## src/rtl/npi_ict_rd_mp.sv

```systemverilog
// Read-return router: pops NPI read data and pushes each beat tagged with its
// destination port and a last-beat flag, driven by a queue of {len,port} requests.
module npi_ict_rd_mp #(
    parameter int C_PIM_DATA_WIDTH = 64,
    parameter int C_NUM_PORTS      = 8,
    parameter int C_ID_WIDTH       = 3,
    parameter int C_LEN_WIDTH      = 6,
    parameter int C_STS_AWIDTH     = 4
) (
    input  logic                        Clk,
    input  logic                        Rst_n,
    input  logic [C_PIM_DATA_WIDTH-1:0] PIM_RdFIFO_Data,
    input  logic                        PIM_RdFIFO_Empty,
    input  logic [1:0]                  PIM_RdFIFO_Latency,
    output logic                        PIM_RdFIFO_Pop,
    output logic                        PIM_RdFIFO_Flush,
    input  logic                        rdsts_wren,
    input  logic [C_LEN_WIDTH-1:0]      rdsts_len,
    input  logic [C_ID_WIDTH-1:0]       rdsts_nr,
    output logic                        rdsts_afull,
    output logic                        rdsts_ovf,
    input  logic [C_NUM_PORTS-1:0]      port_afull,
    output logic                        PIM_RdFIFO_Push,
    output logic [C_PIM_DATA_WIDTH-1:0] PIM_RdFIFO_Push_Data,
    output logic [C_ID_WIDTH-1:0]       PIM_RdFIFO_Push_sel,
    output logic                        PIM_RdFIFO_Push_last,
    output logic [15:0]                 npi_ict_dbg
);

    localparam int DW    = C_PIM_DATA_WIDTH;
    localparam int IW    = C_ID_WIDTH;
    localparam int LW    = C_LEN_WIDTH;
    localparam int AW    = C_STS_AWIDTH;
    localparam int SW    = LW + IW;
    localparam int CW    = LW + 1;
    localparam int DEPTH = 2 ** AW;

    typedef enum logic [1:0] {
        S_IDLE = 2'd0,
        S_LOAD = 2'd1,
        S_DATA = 2'd2
    } state_t;

    state_t            state_q, state_d;
    logic [CW-1:0]     len_q, len_d;
    logic [IW-1:0]     port_q, port_d;
    logic [AW-1:0]     wr_ptr_q, wr_ptr_d, rd_ptr_q, rd_ptr_d;
    logic [AW:0]       cnt_q, cnt_d;
    logic              ovf_q, ovf_d;
    logic [3:0]        vld_q, vld_d;
    logic [3:0]        last_q, last_d;
    logic [3:0][IW-1:0] id_q, id_d;
    logic [DW-1:0]     data_q, data_d;
    logic [SW-1:0]     mem_q [DEPTH];

    logic [SW-1:0]     head, nxt;
    logic [IW-1:0]     bp_port;
    logic              full, pop, last_beat, rden, wr_acc, cap;
    logic [7:0]        dout;

    // A zero length field means a full 2**LW-beat burst.
    function automatic logic [CW-1:0] len_ext(input logic [LW-1:0] l);
        return (l == '0) ? {1'b1, {LW{1'b0}}} : {1'b0, l};
    endfunction

    always_comb begin
        head      = mem_q[rd_ptr_q];
        nxt       = mem_q[rd_ptr_q + AW'(1)];
        full      = (cnt_q == (AW+1)'(DEPTH));
        bp_port   = ({1'b0, port_q} < (IW+1)'(C_NUM_PORTS)) ? port_q : '0;
        pop       = (state_q == S_DATA) && !PIM_RdFIFO_Empty && !port_afull[bp_port];
        last_beat = pop && (len_q == CW'(1));
        rden      = last_beat;
        wr_acc    = rdsts_wren && (!full || rden);
        dout      = 8'(head);
    end

    always_comb begin
        state_d  = state_q;
        len_d    = len_q;
        port_d   = port_q;
        wr_ptr_d = wr_ptr_q;
        rd_ptr_d = rd_ptr_q;
        cnt_d    = cnt_q + (AW+1)'(wr_acc) - (AW+1)'(rden);
        ovf_d    = ovf_q || (rdsts_wren && full && !rden);
        if (wr_acc) wr_ptr_d = wr_ptr_q + AW'(1);
        if (rden)   rd_ptr_d = rd_ptr_q + AW'(1);

        case (state_q)
            S_IDLE: if (cnt_q != '0) state_d = S_LOAD;
            S_LOAD: begin
                len_d   = len_ext(head[SW-1:IW]);
                port_d  = head[IW-1:0];
                state_d = S_DATA;
            end
            S_DATA: begin
                if (last_beat) begin
                    // Chain straight into the next queued burst to avoid a bubble.
                    if (cnt_q > (AW+1)'(1)) begin
                        len_d  = len_ext(nxt[SW-1:IW]);
                        port_d = nxt[IW-1:0];
                    end else begin
                        state_d = S_IDLE;
                    end
                end else if (pop) begin
                    len_d = len_q - CW'(1);
                end
            end
            default: state_d = S_IDLE;
        endcase

        vld_d  = {vld_q[2:0], pop};
        last_d = {last_q[2:0], last_beat};
        id_d   = {id_q[2:0], port_q};
        // NPI data for a pop at t is valid at t+L; capture it then.
        cap    = (PIM_RdFIFO_Latency == 2'd0) ? pop : vld_q[PIM_RdFIFO_Latency - 2'd1];
        data_d = cap ? PIM_RdFIFO_Data : data_q;
    end

    always_ff @(posedge Clk or negedge Rst_n) begin
        if (!Rst_n) begin
            state_q  <= S_IDLE;
            len_q    <= '0;
            port_q   <= '0;
            wr_ptr_q <= '0;
            rd_ptr_q <= '0;
            cnt_q    <= '0;
            ovf_q    <= 1'b0;
            vld_q    <= '0;
            last_q   <= '0;
            id_q     <= '0;
            data_q   <= '0;
        end else begin
            state_q  <= state_d;
            len_q    <= len_d;
            port_q   <= port_d;
            wr_ptr_q <= wr_ptr_d;
            rd_ptr_q <= rd_ptr_d;
            cnt_q    <= cnt_d;
            ovf_q    <= ovf_d;
            vld_q    <= vld_d;
            last_q   <= last_d;
            id_q     <= id_d;
            data_q   <= data_d;
        end
    end

    always_ff @(posedge Clk) begin
        if (wr_acc) mem_q[wr_ptr_q] <= {rdsts_len, rdsts_nr};
    end

    assign PIM_RdFIFO_Pop       = pop;
    assign PIM_RdFIFO_Flush     = 1'b0;
    assign rdsts_afull          = (cnt_q >= (AW+1)'(DEPTH - 2));
    assign rdsts_ovf            = ovf_q;
    assign PIM_RdFIFO_Push      = vld_q[PIM_RdFIFO_Latency];
    assign PIM_RdFIFO_Push_Data = data_q;
    assign PIM_RdFIFO_Push_sel  = id_q[PIM_RdFIFO_Latency];
    assign PIM_RdFIFO_Push_last = last_q[PIM_RdFIFO_Latency];
    assign npi_ict_dbg          = {dout, wr_acc, rdsts_afull, rden, (cnt_q == '0), 2'b00, state_q};

endmodule

```

## config.mk

```make
export PLATFORM = asap7
export DESIGN_NAME = npi_ict_rd_mp
export DESIGN_NICKNAME = d
export VERILOG_FILES = /design/src/rtl/npi_ict_rd_mp.sv
export SDC_FILE = /design/constraint.sdc
export NUM_CORES = 1
export LEC_CHECK = 0
export BUFFER_PORTS_ARGS = -buffer_cell BUFx4_ASAP7_75t_R
export CAP_MARGIN = 20
export CORE_MARGIN = 1.2
export CORE_UTILIZATION = 40
export CORNER = WC
export DETAILED_ROUTE_END_ITERATION = 12
export PLACE_DENSITY = 0.69
export SLEW_MARGIN = 5
export SYNTH_ARGS = -nofsm -noshare
export SYNTH_HDL_FRONTEND = slang
export SYNTH_SLANG_ARGS = --single-unit
export TNS_END_PERCENT = 1
```

## constraint.sdc

```tcl
# times in ps, capacitances in fF
create_clock -name Clk -period 625 [get_ports Clk]
set_clock_uncertainty 10 [all_clocks]
set_input_delay 31.25 -clock Clk [delete_from_list [all_inputs] [get_ports Clk]]
set_output_delay 31.25 -clock Clk [all_outputs]
set_load 2 [all_outputs]
```

Word level (Yosys, flattened, before mapping) --
Memory sizes are Yosys's and may differ from the RTL's. Cells that the tools add are included.
Storage, ports and cells: bits in writable memories 144, output and inout port bits 89, memories 1, register bits after elaboration 110
Memory list:
- mem_q | depth 16, bits a word 9, read ports 2, clocked after memory_dff 0, wr ports 1, RTL line 54 | logic [SW-1:0] mem_q [DEPTH];
Cells by class: eq/ne operators 10, mux-type cells 26, reduce and logical (&&, ||, !) cells 22, add/sub/neg operators 6, order comparisons 5
Operator list (count):
- 7-bit two-way mux | 5
- 7-bit one-hot mux with 2 select lines | 1
- 6-bit logical NOT | 2
- 3-bit two-way mux | 3
- 3-bit AND reduction | 3
- 4-bit by 1-bit adder with 4-bit output, second input constant | 2
- 7-bit by 1-bit equality test with 1-bit output, second input constant | 1
- 1-bit two-way mux | 7
- 7-bit by 1-bit subtractor with 7-bit output, second input constant | 1
- 1-bit binary-select mux with 2-bit select | 3
- 3-bit binary-select mux with 2-bit select | 1
- 1-bit logical AND | 6
- 2-bit by 3-bit < comparator with 1-bit output, second input constant | 2
- 2-bit two-way mux | 3
- 2-bit inequality test, second input constant | 3
- 2-bit one-hot mux with 3 select lines | 1
- 3-bit one-hot mux with 2 select lines | 1
- 5-bit by 1-bit adder with 5-bit output | 1
- 5-bit equality test, second input constant | 1
- 5-bit by 4-bit >= comparator with 1-bit output, second input constant | 1
- 5-bit by 1-bit greater-than comparator with 1-bit output, second input constant | 1
- 5-bit logical NOT | 1
- 5-bit nonzero test | 1
- 5-bit by 1-bit subtractor with 5-bit output | 1
- other kinds (12) | 17

Longest topological paths before layout --
Gate-level depths: netlist of run 1.
depth in word-level cells 9, mapped depth 16, gate-level depth less buffers 12

Worst setup path after synthesis of run 1 --
OpenSTA, ideal clock, no wires.
path type register -> register, start register port_q[0], in the netlist bp_port[0], end register cnt_q[4], data arrival time 656.1 ps, setup time 34.5 ps, setup slack -75.6 ps, period minus slack after synthesis 700.6 ps, data required time 580.5 ps, stages on the path, launching flop included 17, cells stage by stage DFFASRHQNx1 -> BUFx6f -> NAND2x1 -> OA211x2 -> OR3x1 -> AND4x1 -> BUFx6f -> AO21x1 -> BUFx6f -> BUFx12f -> AND2x4 -> AO21x1 -> NAND2x1 -> FAx1 -> NOR2x1 -> AO32x1 -> XNOR2x2
On the way: longest elaborated chain between the ends 9
Ends and longest elaborated chain:
- from (decl) | RTL line 46 | logic [IW-1:0] port_q, port_d;
- from (signal assigned) | RTL line 136 | port_q <= port_d;
- 1-bit binary-select mux with 3-bit select | RTL line 71 | pop = (state_q == S_DATA) && !PIM_RdFIFO_Empty && !port_afull[bp_port];
- 1-bit two-way mux (implied by the code) | RTL line 71
- 1-bit logical NOT | RTL line 71
- 1-bit logical AND | RTL line 71
- net PIM_RdFIFO_Pop | RTL line 15 | output logic PIM_RdFIFO_Pop,
- 1-bit logical AND | RTL line 72 | last_beat = pop && (len_q == CW'(1));
- 1-bit logical OR | RTL line 74 | wr_acc = rdsts_wren && (!full || rden);
- 1-bit logical AND | RTL line 74
- net wr_acc | RTL line 58 | logic full, pop, last_beat, rden, wr_acc, cap;
- 5-bit by 1-bit adder with 5-bit output | RTL line 84 | cnt_d = cnt_q + (AW+1)'(wr_acc) - (AW+1)'(rden);
- 5-bit by 1-bit subtractor with 5-bit output | RTL line 84
- net cnt_d[4] | RTL line 48 | logic [AW:0] cnt_q, cnt_d;
- to (signal assigned) | RTL line 139 | cnt_q <= cnt_d;
- to (decl) | RTL line 48
The timed path passes the listed nets, and every way through them passes these cells. The select of a mux whose other input is x is not followed. A chain may end at the register's enable or synchronous reset.

Worst setup path after layout of run 1 --
start register port_q[0], in the netlist bp_port[0], end register cnt_q[2]
On the way: longest elaborated chain between the ends 9
Ends and longest elaborated chain (RTL line):
- 1-bit binary-select mux with 3-bit select * | 71
- 1-bit two-way mux (implied by the code) * | 71
- 1-bit logical NOT * | 71
- 1-bit logical AND * | 71
- 1-bit logical AND * | 72
- 1-bit logical OR | 74
- 1-bit logical AND | 74
- 5-bit by 1-bit adder with 5-bit output | 84
- 5-bit by 1-bit subtractor with 5-bit output * | 84
- net cnt_d[2] | 48
Mark *: on every way through the listed nets, which the timed path passes. The rest lies on a longest branch. The select of a mux whose other input is x is not followed.

==> impl_metrics.csv, run 1 <==
group,metric,value,unit
status,status,"complete, but fails checks",
status,violations,"negative setup slack",
floorplan,coreArea,483,um^2
synthesis,synth-async-reset-ratio,43.3,%
timing,finalSetupViolations,11,
floorplan,io_pins,176,
timing,worst_slew_pin_slew,154,ps
global_routing,use_m4,1.99,%
clock_tree,cts_htree_levels,1,
floorplan,rows,81,
global_routing,grt.overflow.total,0,
timing,rsz0062_at_grt,"true",
synthesis,syn-cell-area,196,um^2
global_routing,grt_pass1_wl,7.68,mm
placed_design,io_buffers,172,
clock_tree,numCtsBuffers,16,
worst_setup_path,r2r_start,"bp_port[0]",
global_routing,use_m2,24.1,%
timing,tns,-161,ps
final_layout,layout_commonest_cell,"BUFx2",
placed_design,dp_hpwl,3.38,mm
worst_hold_path,min_from,"PIM_RdFIFO_Data[46]",
power_and_ir_drop,power,2.40,mW
worst_setup_path,cp_max_fo,8,
clock_tree,root_buffer,"BUFx8",
timing,fmaxAchievable,1.53,GHz
floorplan,die_w,24.5,um
timing,final_max_slew_viol_count,0,
floorplan,initial_utilization,40.6,%
route,drc,0,
power_and_ir_drop,ir_drop,6020,uV
clock_tree,cts_sinks,254,
global_routing,grt_max_degree,52,
synthesis,avgSynthCellArea,0.131,um^2
timing,period_minus_slack,656,ps
final_layout,drive_gt1_share,37.4,%
floorplan,die_y,24.5,um
clock_tree,path_clk_slew,24,ps
final_layout,area_delta_synth_final,24.4,%
placed_design,place_ws,-21.0,ps
worst_hold_path,hold_class,"input port to register",
worst_setup_path,critical_path_arrival,736,ps
synthesis,synthFlopType,"DFFHQNx1",
clock_tree,clock_latency,123,ps
route,drt_iter0_drc,400,
final_layout,final_util,50.5,%
route,drtAntennaViolNets,0,
worst_setup_path,cp-end-kind,"register",
synthesis,ys_seq_elements,254,
final_layout,finalNetCount,2090,
worst_setup_path,path_class,"register to register",
clock_tree,tritoncts,"built",
timing,setup_slack,-30.7,ps
worst_setup_path,startpoint,"bp_port[0]",
global_routing,grt_pass1_vias,13900,
worst_setup_path,required,705,ps
synthesis,synthDistinctLibCells,45,
route,firstDrtPassIters,4,
route,vias,15600,
synthesis,ys_warn_count,1,
global_routing,busiest_layer,"M2",
power_and_ir_drop,power.leakage,2760,nW
power_and_ir_drop,power.density,9850,nW/um^2
placed_design,place.gp.congestion,0.593,
global_routing,grt_use_m3,19.5,%
timing,timing.final.hold_violations,0,
final_layout,num_antenna_cells,0,
synthesis,syn_inst,1500,
route,via_per_inst,7.17,
floorplan,die_area,602,um^2
timing,fin_crit_sh,105,%
global_routing,grt_use_total,9.70,%
final_layout,final_cell_mix,"BUFx2, AO21x1, NOR2x1",
job,max_cap_violations,0,
route,wl,5.05,mm
worst_setup_path,start_kind,"register",
route,wl_per_cell,2.32,um
timing,relSlewSlack,51.8,%
timing,fin_hold_ws,4.17,ps
synthesis,yosysSeqAreaShare,42.7,%
clock_tree,cts.path.max_buffers,3,
report_power, final:
group / internal, mW / leakage (nW) / switching [mW]
combinational: 0.694 / 1910 / 0.547
clock: 0.165 / 140 / 0.134
sequential: 0.701 / 706 / 0.159
total: 1.56 / 2760 / 0.840
through the flow:
step | instance area (um^2) | std cells
global placement | 219 | 1916
floorplan | 201 | 1611
detailed placement | 219 | 1916
finish | 244 | 2173
global route | 244 | 2173
CTS | 243 | 2169
cells by family after synthesis:
group | Yosys count | synth area share [%]
compound gates | 465 | 24.3
xor+xnor | 14 | 1.15
fa+ha+maj | 1 | 0.104
buf+inv | 308 | 10.9
flops | 254 | 42.7
other cells | 2 | 0.0446
simple gates | 456 | 20.8
worst max-delay path, stage by stage, from the launching register on:
cell and delay, ps:
DFFASRHQNx1 99, BUFx6f 42, NAND2x1 16, OA211x2 39
OR3x1 25, AND4x2 59, AO21x1 39, AND2x4 32
AO21x1 33, NAND2x1 22, FAx1 62, BUFx3 47
XNOR2x2 53, XNOR2x2 43
flip-flops by register name (all words and copies together) (netlist names):
register and count:
PIM_RdFIFO_Push_Data 64, wr_ptr_q 4, len_q 7, cnt_q 5, bp_port 3, rdsts_ovf 1
id_d 9, last_q 4, mem_q 144, id_q 3, vld_q 4, state_q 2
rd_ptr_q 4
Yosys cell counts, types with 2 or more instances:
cell	number	share of area [%]
AO21x1	266	12
OR3x1	31	1.4
AOI21x1	14	0.83
BUFx4f	7	0.42
AO221x1	17	1.3
INVx2	6	0.18
DFFHQNx1	144	21
OR2x2	8	0.36
NAND2x1	86	3.8
NOR2x1	231	10
BUFx6f	17	1.3
AO222x2	4	0.36
XNOR2x2	13	1.1
AO21x2	5	0.26
AND5x1	5	0.30
OR4x1	10	0.52
AOI211x1	2	0.18
AND4x2	6	0.36
OA33x2	4	0.30
OAI21x1	13	0.77
AO22x1	5	0.33
AND3x1	25	1.1
AND4x1	10	0.52
BUFx2	65	2.4
DFFASRHQNx1	110	21
AO32x1	8	0.48
OA22x2	2	0.15
OA21x2	31	1.6
BUFx3	24	1.1
OA222x2	3	0.27
AND2x2	40	1.8
OA211x2	87	5.2
NOR3x1	2	0.16
BUFx12f	12	1.6
INVx1	177	4.0
final timing paths:
| kind | end | slack [ps] | cells after the start |
|---|---|---|---|
| hold reg to reg | last_q[1] | 56 | 1 |
| hold / removal | PIM_RdFIFO_Push_Data[46] | 4 | 4 |
| setup reg to reg | cnt_q[2] | -31 | 13 |
| max in group asynchronous | len_q[4] | 522 | 5 |
| min in group asynchronous | PIM_RdFIFO_Push_Data[19] | 21 | 5 |
| setup / recovery | cnt_q[2] | -31 | 13 |
per-layer routing:
metal / share of wire (%) / wire length [um]
M2: 38 / 1940
M3: 48 / 2420
M4: 11 / 576
M5: 2.3 / 117
M6: 0 / 0
M7: 0 / 0
cell type report:
type	instances	area, um^2
clock buffers	22	6.14
clock inverters	5	0.437
fillers	2248	239
inverters	183	8.19
multi-input cells	936	91.3
flip-flops and latches	254	83.7
well taps	162	4.72
tie cells	113	4.94
repair buffers	497	44.4
repair inverters	1	0.0583
what timing repair did:
| item | CTS | global route |
|---|---|---|
| endpoints found under the hold margin | 262 | 1 |
| hold buffers | 218 | 1 |
| setup buffers | 6 | 3 |
| setup endpoints to repair | 12 | 26 |
| pin swaps | 4 | 13 |
| cloned | 2 | 0 |
Note: power is estimated with default switching activity, not from simulation.
==> run 2, diff against run 1 <==
- CORE_UTILIZATION: 40 -> 45
- PLACE_DENSITY: 0.69 -> 0.75
==> run 2 against run 1 <==
Compared with the run above:
- the run still ends with negative setup slack unresolved
- core utilization is 8.6 points higher
- clock power increased by 12%
- die area shrank 10%
- critical path type is now register to primary output
- worst setup slack gained 7.0 ps
- highest routed layer is now M6
- sequential share of layout area fell by 1.1 points
- combinational power grew 3%
- critical endpoint is now npi_ict_dbg[12]
==> impl_metrics.csv, run 2 (synthesized netlist as in run 1, its figures left out) <==
group,metric,value,unit
placed_design,place.gp.congestion,0.619,
timing,period_minus_slack,649,ps
final_layout,num_antenna_cells,0,
final_layout,final_cell_mix,"BUFx2, AO21x1, NOR2x1",
final_layout,area_delta_synth_final,28.6,%
floorplan,initial_utilization,45.9,%
final_layout,drive_gt1_share,40.3,%
route,wl_m2,1.87,mm
floorplan,die_area,541,um^2
route,wl_per_cell,2.51,um
timing,fin_hold_ws,11.8,ps
global_routing,grt.overflow.total,0,
worst_setup_path,cp_num_buf_inv,5,
worst_setup_path,crit_family,"buffers and inverters",
timing,relSlewSlack,47.4,%
placed_design,dp_hpwl,3.33,mm
final_layout,fillCellCount,1894,
timing,setup_slack,-23.6,ps
worst_setup_path,cp_max_fo,6,
route,firstDrtPassIters,4,
final_layout,largest_reg_flops,144,
worst_setup_path,cp-end-kind,"primary output",
floorplan,die_w,23.3,um
timing,final_max_slew_viol_count,0,
worst_setup_path,crit_path_frequent_cell,"BUFx6f",
timing,fmaxAchievable,1.54,GHz
worst_hold_path,hold_class,"input port to register",
final_layout,layout_commonest_cell,"BUFx2",
route,wl_m3,2.85,mm
global_routing,grt_pass1_vias,14900,
final_layout,top_register,"mem_q",
route,via_per_inst,7.30,
timing,worst_slew_pin_slew,168,ps
floorplan,io_pins,176,
worst_setup_path,crit_chain,"BUFx6f -> BUFx6f -> BUFx6f -> AND2x4 -> AO21x1 -> AO222x2 -> AO22x2 -> BUFx6f -> BUFx6f",
final_layout,register_area,83.7,um^2
route,top_layer_used,"M6",
power_and_ir_drop,power.density,9860,nW/um^2
worst_setup_path,start_kind,"register",
clock_tree,tritoncts,"built",
clock_tree,clock_latency,143,ps
route,drc,0,
worst_setup_path,required,584,ps
worst_setup_path,reg2reg_slack,-16,ps
placed_design,io_buffers,172,
worst_setup_path,path_class,"register to primary output",
route,drtAntennaViolNets,0,
clock_tree,cts.path.max_buffers,3,
clock_tree,numCtsBuffers,35,
global_routing,grt_max_degree,59,
floorplan,die_y,23.3,um
status,status,"complete, but fails checks",
timing,fin_crit_sh,104,%
power_and_ir_drop,power.leakage,2900,nW
clock_tree,root_buffer,"BUFx4",
floorplan,rows,76,
status,violations,"negative setup slack",
clock_tree,cts_sinks,254,
worst_setup_path,cp_slowest_stage_delay,110,ps
power_and_ir_drop,ir_drop,3930,uV
power_and_ir_drop,power,2.49,mW
worst_setup_path,critical_path_arrival,607,ps
final_layout,finalNetCount,2179,
timing,rsz0062_at_grt,"true",
clock_tree,cts_htree_levels,2,
job,max_cap_violations,0,
route,drt_iter0_drc,508,
floorplan,coreArea,427,um^2
route,m4_length,770,um
timing,finalSetupViolations,15,
route,wl,5.68,mm
timing,tns,-184,ps
route,vias,16600,
worst_setup_path,crit_path_top_delay_cell,"DFFASRHQNx1",
global_routing,grt_use_total,12.4,%
final_layout,multi_input_area,91.2,um^2
timing,timing.final.hold_violations,0,
clock_tree,path_clk_slew,22,ps
global_routing,grt_pass1_wl,8.45,mm
run 2: cell types whose count changed in the layout (fill, tap and decap cells not counted), sizes merged:
cell,before,now
BUF,519,625
INV,189,187
run 2: per-stage QoR:
stage | cells | area [um^2] | worst slack (ps) | utilization, %
2_1_floorplan | 1611 | 201 | -65.9 | -
3_3_place_gp | 1889 | 217 | -6.90 | 50.8
3_5_place_dp | 1889 | 217 | -13.1 | 50.8
4_1_cts | 2266 | 252 | -17.3 | 59.0
5_1_grt | 2267 | 252 | -42.0 | 59.1
6_report | 2267 | 252 | -23.6 | 59.1
run 2: metal layers:
layer | vias to the layer above | global-route usage [%]
M7 | - | 0
M4 | 196 | 2.97
M5 | 2 | 3.06
M6 | 0 | 0
M2 | 8835 | 27.8
M3 | 1468 | 26.3
M1 | 6055 | -
run 2: what timing repair did:
| item | 4_1_cts | 5_1_grt |
|---|---|---|
| setup endpoints to repair | 12 | 104 |
| cloned | 11 | 0 |
| setup buffers | 22 | 1 |
| hold buffers | 283 | 0 |
| pin swaps | 17 | 8 |
| hold endpoints to repair | 264 | 0 |
run 2: worst min-delay path, delay by kind of cell:
family / cells / cell delay, ps
buf+inv: 5 / 119
simple gates: 1 / 33
run 2: area by class of cell:
class / instances / share of cell area (%)
multi-input cells: 936 / 36.2
flip-flops and latches: 254 / 33.2
repair buffers: 567 / 20.2
clock buffers: 58 / 3.33
inverters: 183 / 3.25
tie cells: 113 / 1.96
well taps: 152 / 1.76
clock inverters: 3 / 0.0984
repair inverters: 1 / 0.0231
run 2: final timing paths:
path                                  startpoint                  endpoint  cells after the start
worst max-delay path                 rd_ptr_q[1]           npi_ict_dbg[12]                      9
worst min-delay path            PIM_RdFIFO_Empty                  vld_q[0]                      6
worst max register to register       rd_ptr_q[0]                  len_q[2]                     11
worst min register to register         last_q[0]                 last_q[1]                      1
max in group asynchronous                  Rst_n  PIM_RdFIFO_Push_Data[38]                      6
min in group asynchronous                  Rst_n  PIM_RdFIFO_Push_Data[21]                      6
run 2: report_power, final:
part / total, mW / switching (mW) / internal, mW
logic: 1.28 / 0.568 / 0.712
registers: 0.866 / 0.165 / 0.700
clock network: 0.337 / 0.143 / 0.194
total: 2.49 / 0.877 / 1.61
==> run 3, diff against run 2 <==
- HOLD_SLACK_MARGIN: not set -> 15.0
==> run 3 against run 2 <==
Compared with the run above:
- the flow still finishes with violations (negative setup slack)
- global-route usage hardly changed
- hold slack better by 12 ps
- sequential share of layout area is 0.13 points lower
- core utilization is 0.24 points higher
- sequential power hardly changed
- worst setup slack better by 0.86 ps
- design area is 0.41% higher
- flip-flop and latch count stayed put
- critical endpoint unchanged
==> impl_metrics.csv, run 3 (synthesized netlist as in run 1, its figures left out) <==
group,metric,value,unit
worst_setup_path,ff2ff_path_depth,11,
timing,timing.final.hold_violations,0,
floorplan,die_w,23.3,um
worst_setup_path,crit_path_frequent_cell,"BUFx6f",
worst_setup_path,crit_path_top_delay_cell,"DFFASRHQNx1",
global_routing,grt_use_total,12.4,%
final_layout,num_antenna_cells,0,
global_routing,grt_pass1_wl,8.46,mm
power_and_ir_drop,power,2.49,mW
route,firstDrtPassIters,5,
final_layout,largest_reg_flops,144,
power_and_ir_drop,power.leakage,2920,nW
placed_design,dp_cells,1889,
worst_setup_path,path_class,"register to primary output",
global_routing,grt_max_degree,59,
job,max_cap_violations,0,
route,wl_m2,1.88,mm
placed_design,dp_hpwl,3.33,mm
timing,fin_hold_ws,24.1,ps
floorplan,rows,76,
floorplan,coreArea,427,um^2
timing,setup_slack,-22.8,ps
clock_tree,cts_sinks,254,
route,wl,5.68,mm
worst_setup_path,start_kind,"register",
final_layout,stdcell_area,253,um^2
worst_setup_path,reg2reg_slack,-16,ps
worst_setup_path,cp_num_buf_inv,5,
final_layout,finalNetCount,2191,
worst_setup_path,cp_max_fo,6,
worst_hold_path,hold_class,"input port to async pin",
placed_design,io_buffers,172,
status,status,"complete, but fails checks",
power_and_ir_drop,ir_drop,3930,uV
clock_tree,tritoncts,"built",
floorplan,initial_utilization,45.9,%
worst_setup_path,cp_slowest_stage_delay,110,ps
route,drc,0,
clock_tree,cts.path.max_buffers,3,
worst_setup_path,crit_chain,"BUFx6f -> BUFx6f -> BUFx6f -> AND2x4 -> AO21x1 -> AO222x2 -> AO22x2 -> BUFx6f -> BUFx6f",
clock_tree,cts_htree_levels,2,
worst_setup_path,required,584,ps
final_layout,instances_no_fill,2279,
floorplan,die_area,541,um^2
floorplan,io_pins,176,
timing,worst_slew_pin_slew,162,ps
final_layout,area_delta_synth_final,29.1,%
route,via_per_inst,7.28,
status,violations,"negative setup slack",
timing,relSlewSlack,49.3,%
final_layout,register_area,83.7,um^2
placed_design,place.gp.congestion,0.619,
timing,finalSetupViolations,14,
route,wl_m3,2.82,mm
clock_tree,path_clk_slew,24,ps
worst_setup_path,crit_family,"buffers and inverters",
route,m4_length,771,um
worst_setup_path,critical_path_arrival,607,ps
clock_tree,root_buffer,"BUFx4",
final_layout,top_register,"mem_q",
route,vias,16600,
floorplan,die_y,23.3,um
route,drtAntennaViolNets,0,
timing,fin_crit_sh,104,%
clock_tree,numCtsBuffers,35,
route,wl_per_cell,2.49,um
final_layout,final_cell_mix,"BUFx2, AO21x1, NOR2x1",
final_layout,layout_commonest_cell,"BUFx2",
placed_design,placed_area,217,um^2
final_layout,drive_gt1_share,40.6,%
power_and_ir_drop,power.density,9830,nW/um^2
global_routing,grt_pass1_vias,15000,
timing,rsz0062_at_grt,"true",
timing,fmaxAchievable,1.54,GHz
placed_design,place_ws,-13.1,ps
timing,period_minus_slack,648,ps
final_layout,multi_input_area,91.2,um^2
timing,final_max_slew_viol_count,0,
worst_setup_path,cp-end-kind,"primary output",
global_routing,grt.overflow.total,0,
final_layout,fillCellCount,1894,
route,drt_iter0_drc,507,
clock_tree,clock_latency,142,ps
worst_setup_path,path_depth,9,
run 3: cell types whose count changed in the layout (fill, tap and decap cells not counted):
| cell | before | now |
|---|---|---|
| BUFx12f | 8 | 9 |
| BUFx2 | 337 | 349 |
| BUFx5 | 5 | 4 |
run 3: layout make-up:
class                   instances  share of cell area, %
flip-flops and latches        254                   33.1
multi-input cells             936                   36.0
tie cells                     113                   1.95
well taps                     152                   1.75
inverters                     183                   3.23
clock inverters                 3                 0.0980
repair buffers                579                   20.5
repair inverters                1                 0.0230
clock buffers                  58                   3.32
run 3: power by group:
part	switching, mW	internal, mW	total (mW)	leakage, nW
clock	0.142	0.194	0.337	155
sequential	0.165	0.700	0.866	706
combinational	0.570	0.714	1.29	2060
run 3: repair_timing:
| item | in CTS | in global routing |
|---|---|---|
| endpoints found under the hold margin | 266 | 7 |
| setup buffers | 22 | 1 |
| gates cloned | 11 | 0 |
| pin swaps | 17 | 8 |
| endpoints found under the setup margin | 12 | 105 |
| hold buffers | 294 | 1 |
run 3: stage by stage:
stage / util [%] / TNS [ps]
after floorplan: - / -177
after global placement: 50.8 / -6.90
after detailed placement: 50.8 / -13.6
after CTS: 59.2 / -137
after global routing: 59.3 / -548
final: 59.3 / -182
run 3: worst min-delay path, cell delays in order:
cell,delay (ps)
BUFx2,19
BUFx2,24
BUFx2,26
BUFx4,33
BUFx2,33
BUFx8,57
run 3: per-layer routing:
metal / GRT usage, % / up-vias
M1: - / 6079
M2: 27.8 / 8842
M3: 26.1 / 1465
M4: 3.02 / 192
M5: 3.21 / 2
M6: 0 / 0
M7: 0 / -
run 3: path summary, 6_finish.rpt:
check | endpoint | start
setup / recovery | npi_ict_dbg[12] | rd_ptr_q[1]
hold / removal | PIM_RdFIFO_Push_Data[21] | Rst_n
setup reg to reg | len_q[2] | rd_ptr_q[0]
hold reg to reg | last_q[1] | last_q[0]
max in group asynchronous | PIM_RdFIFO_Push_Data[38] | Rst_n
min in group Clk | PIM_RdFIFO_Push_Data[39] | PIM_RdFIFO_Data[39]
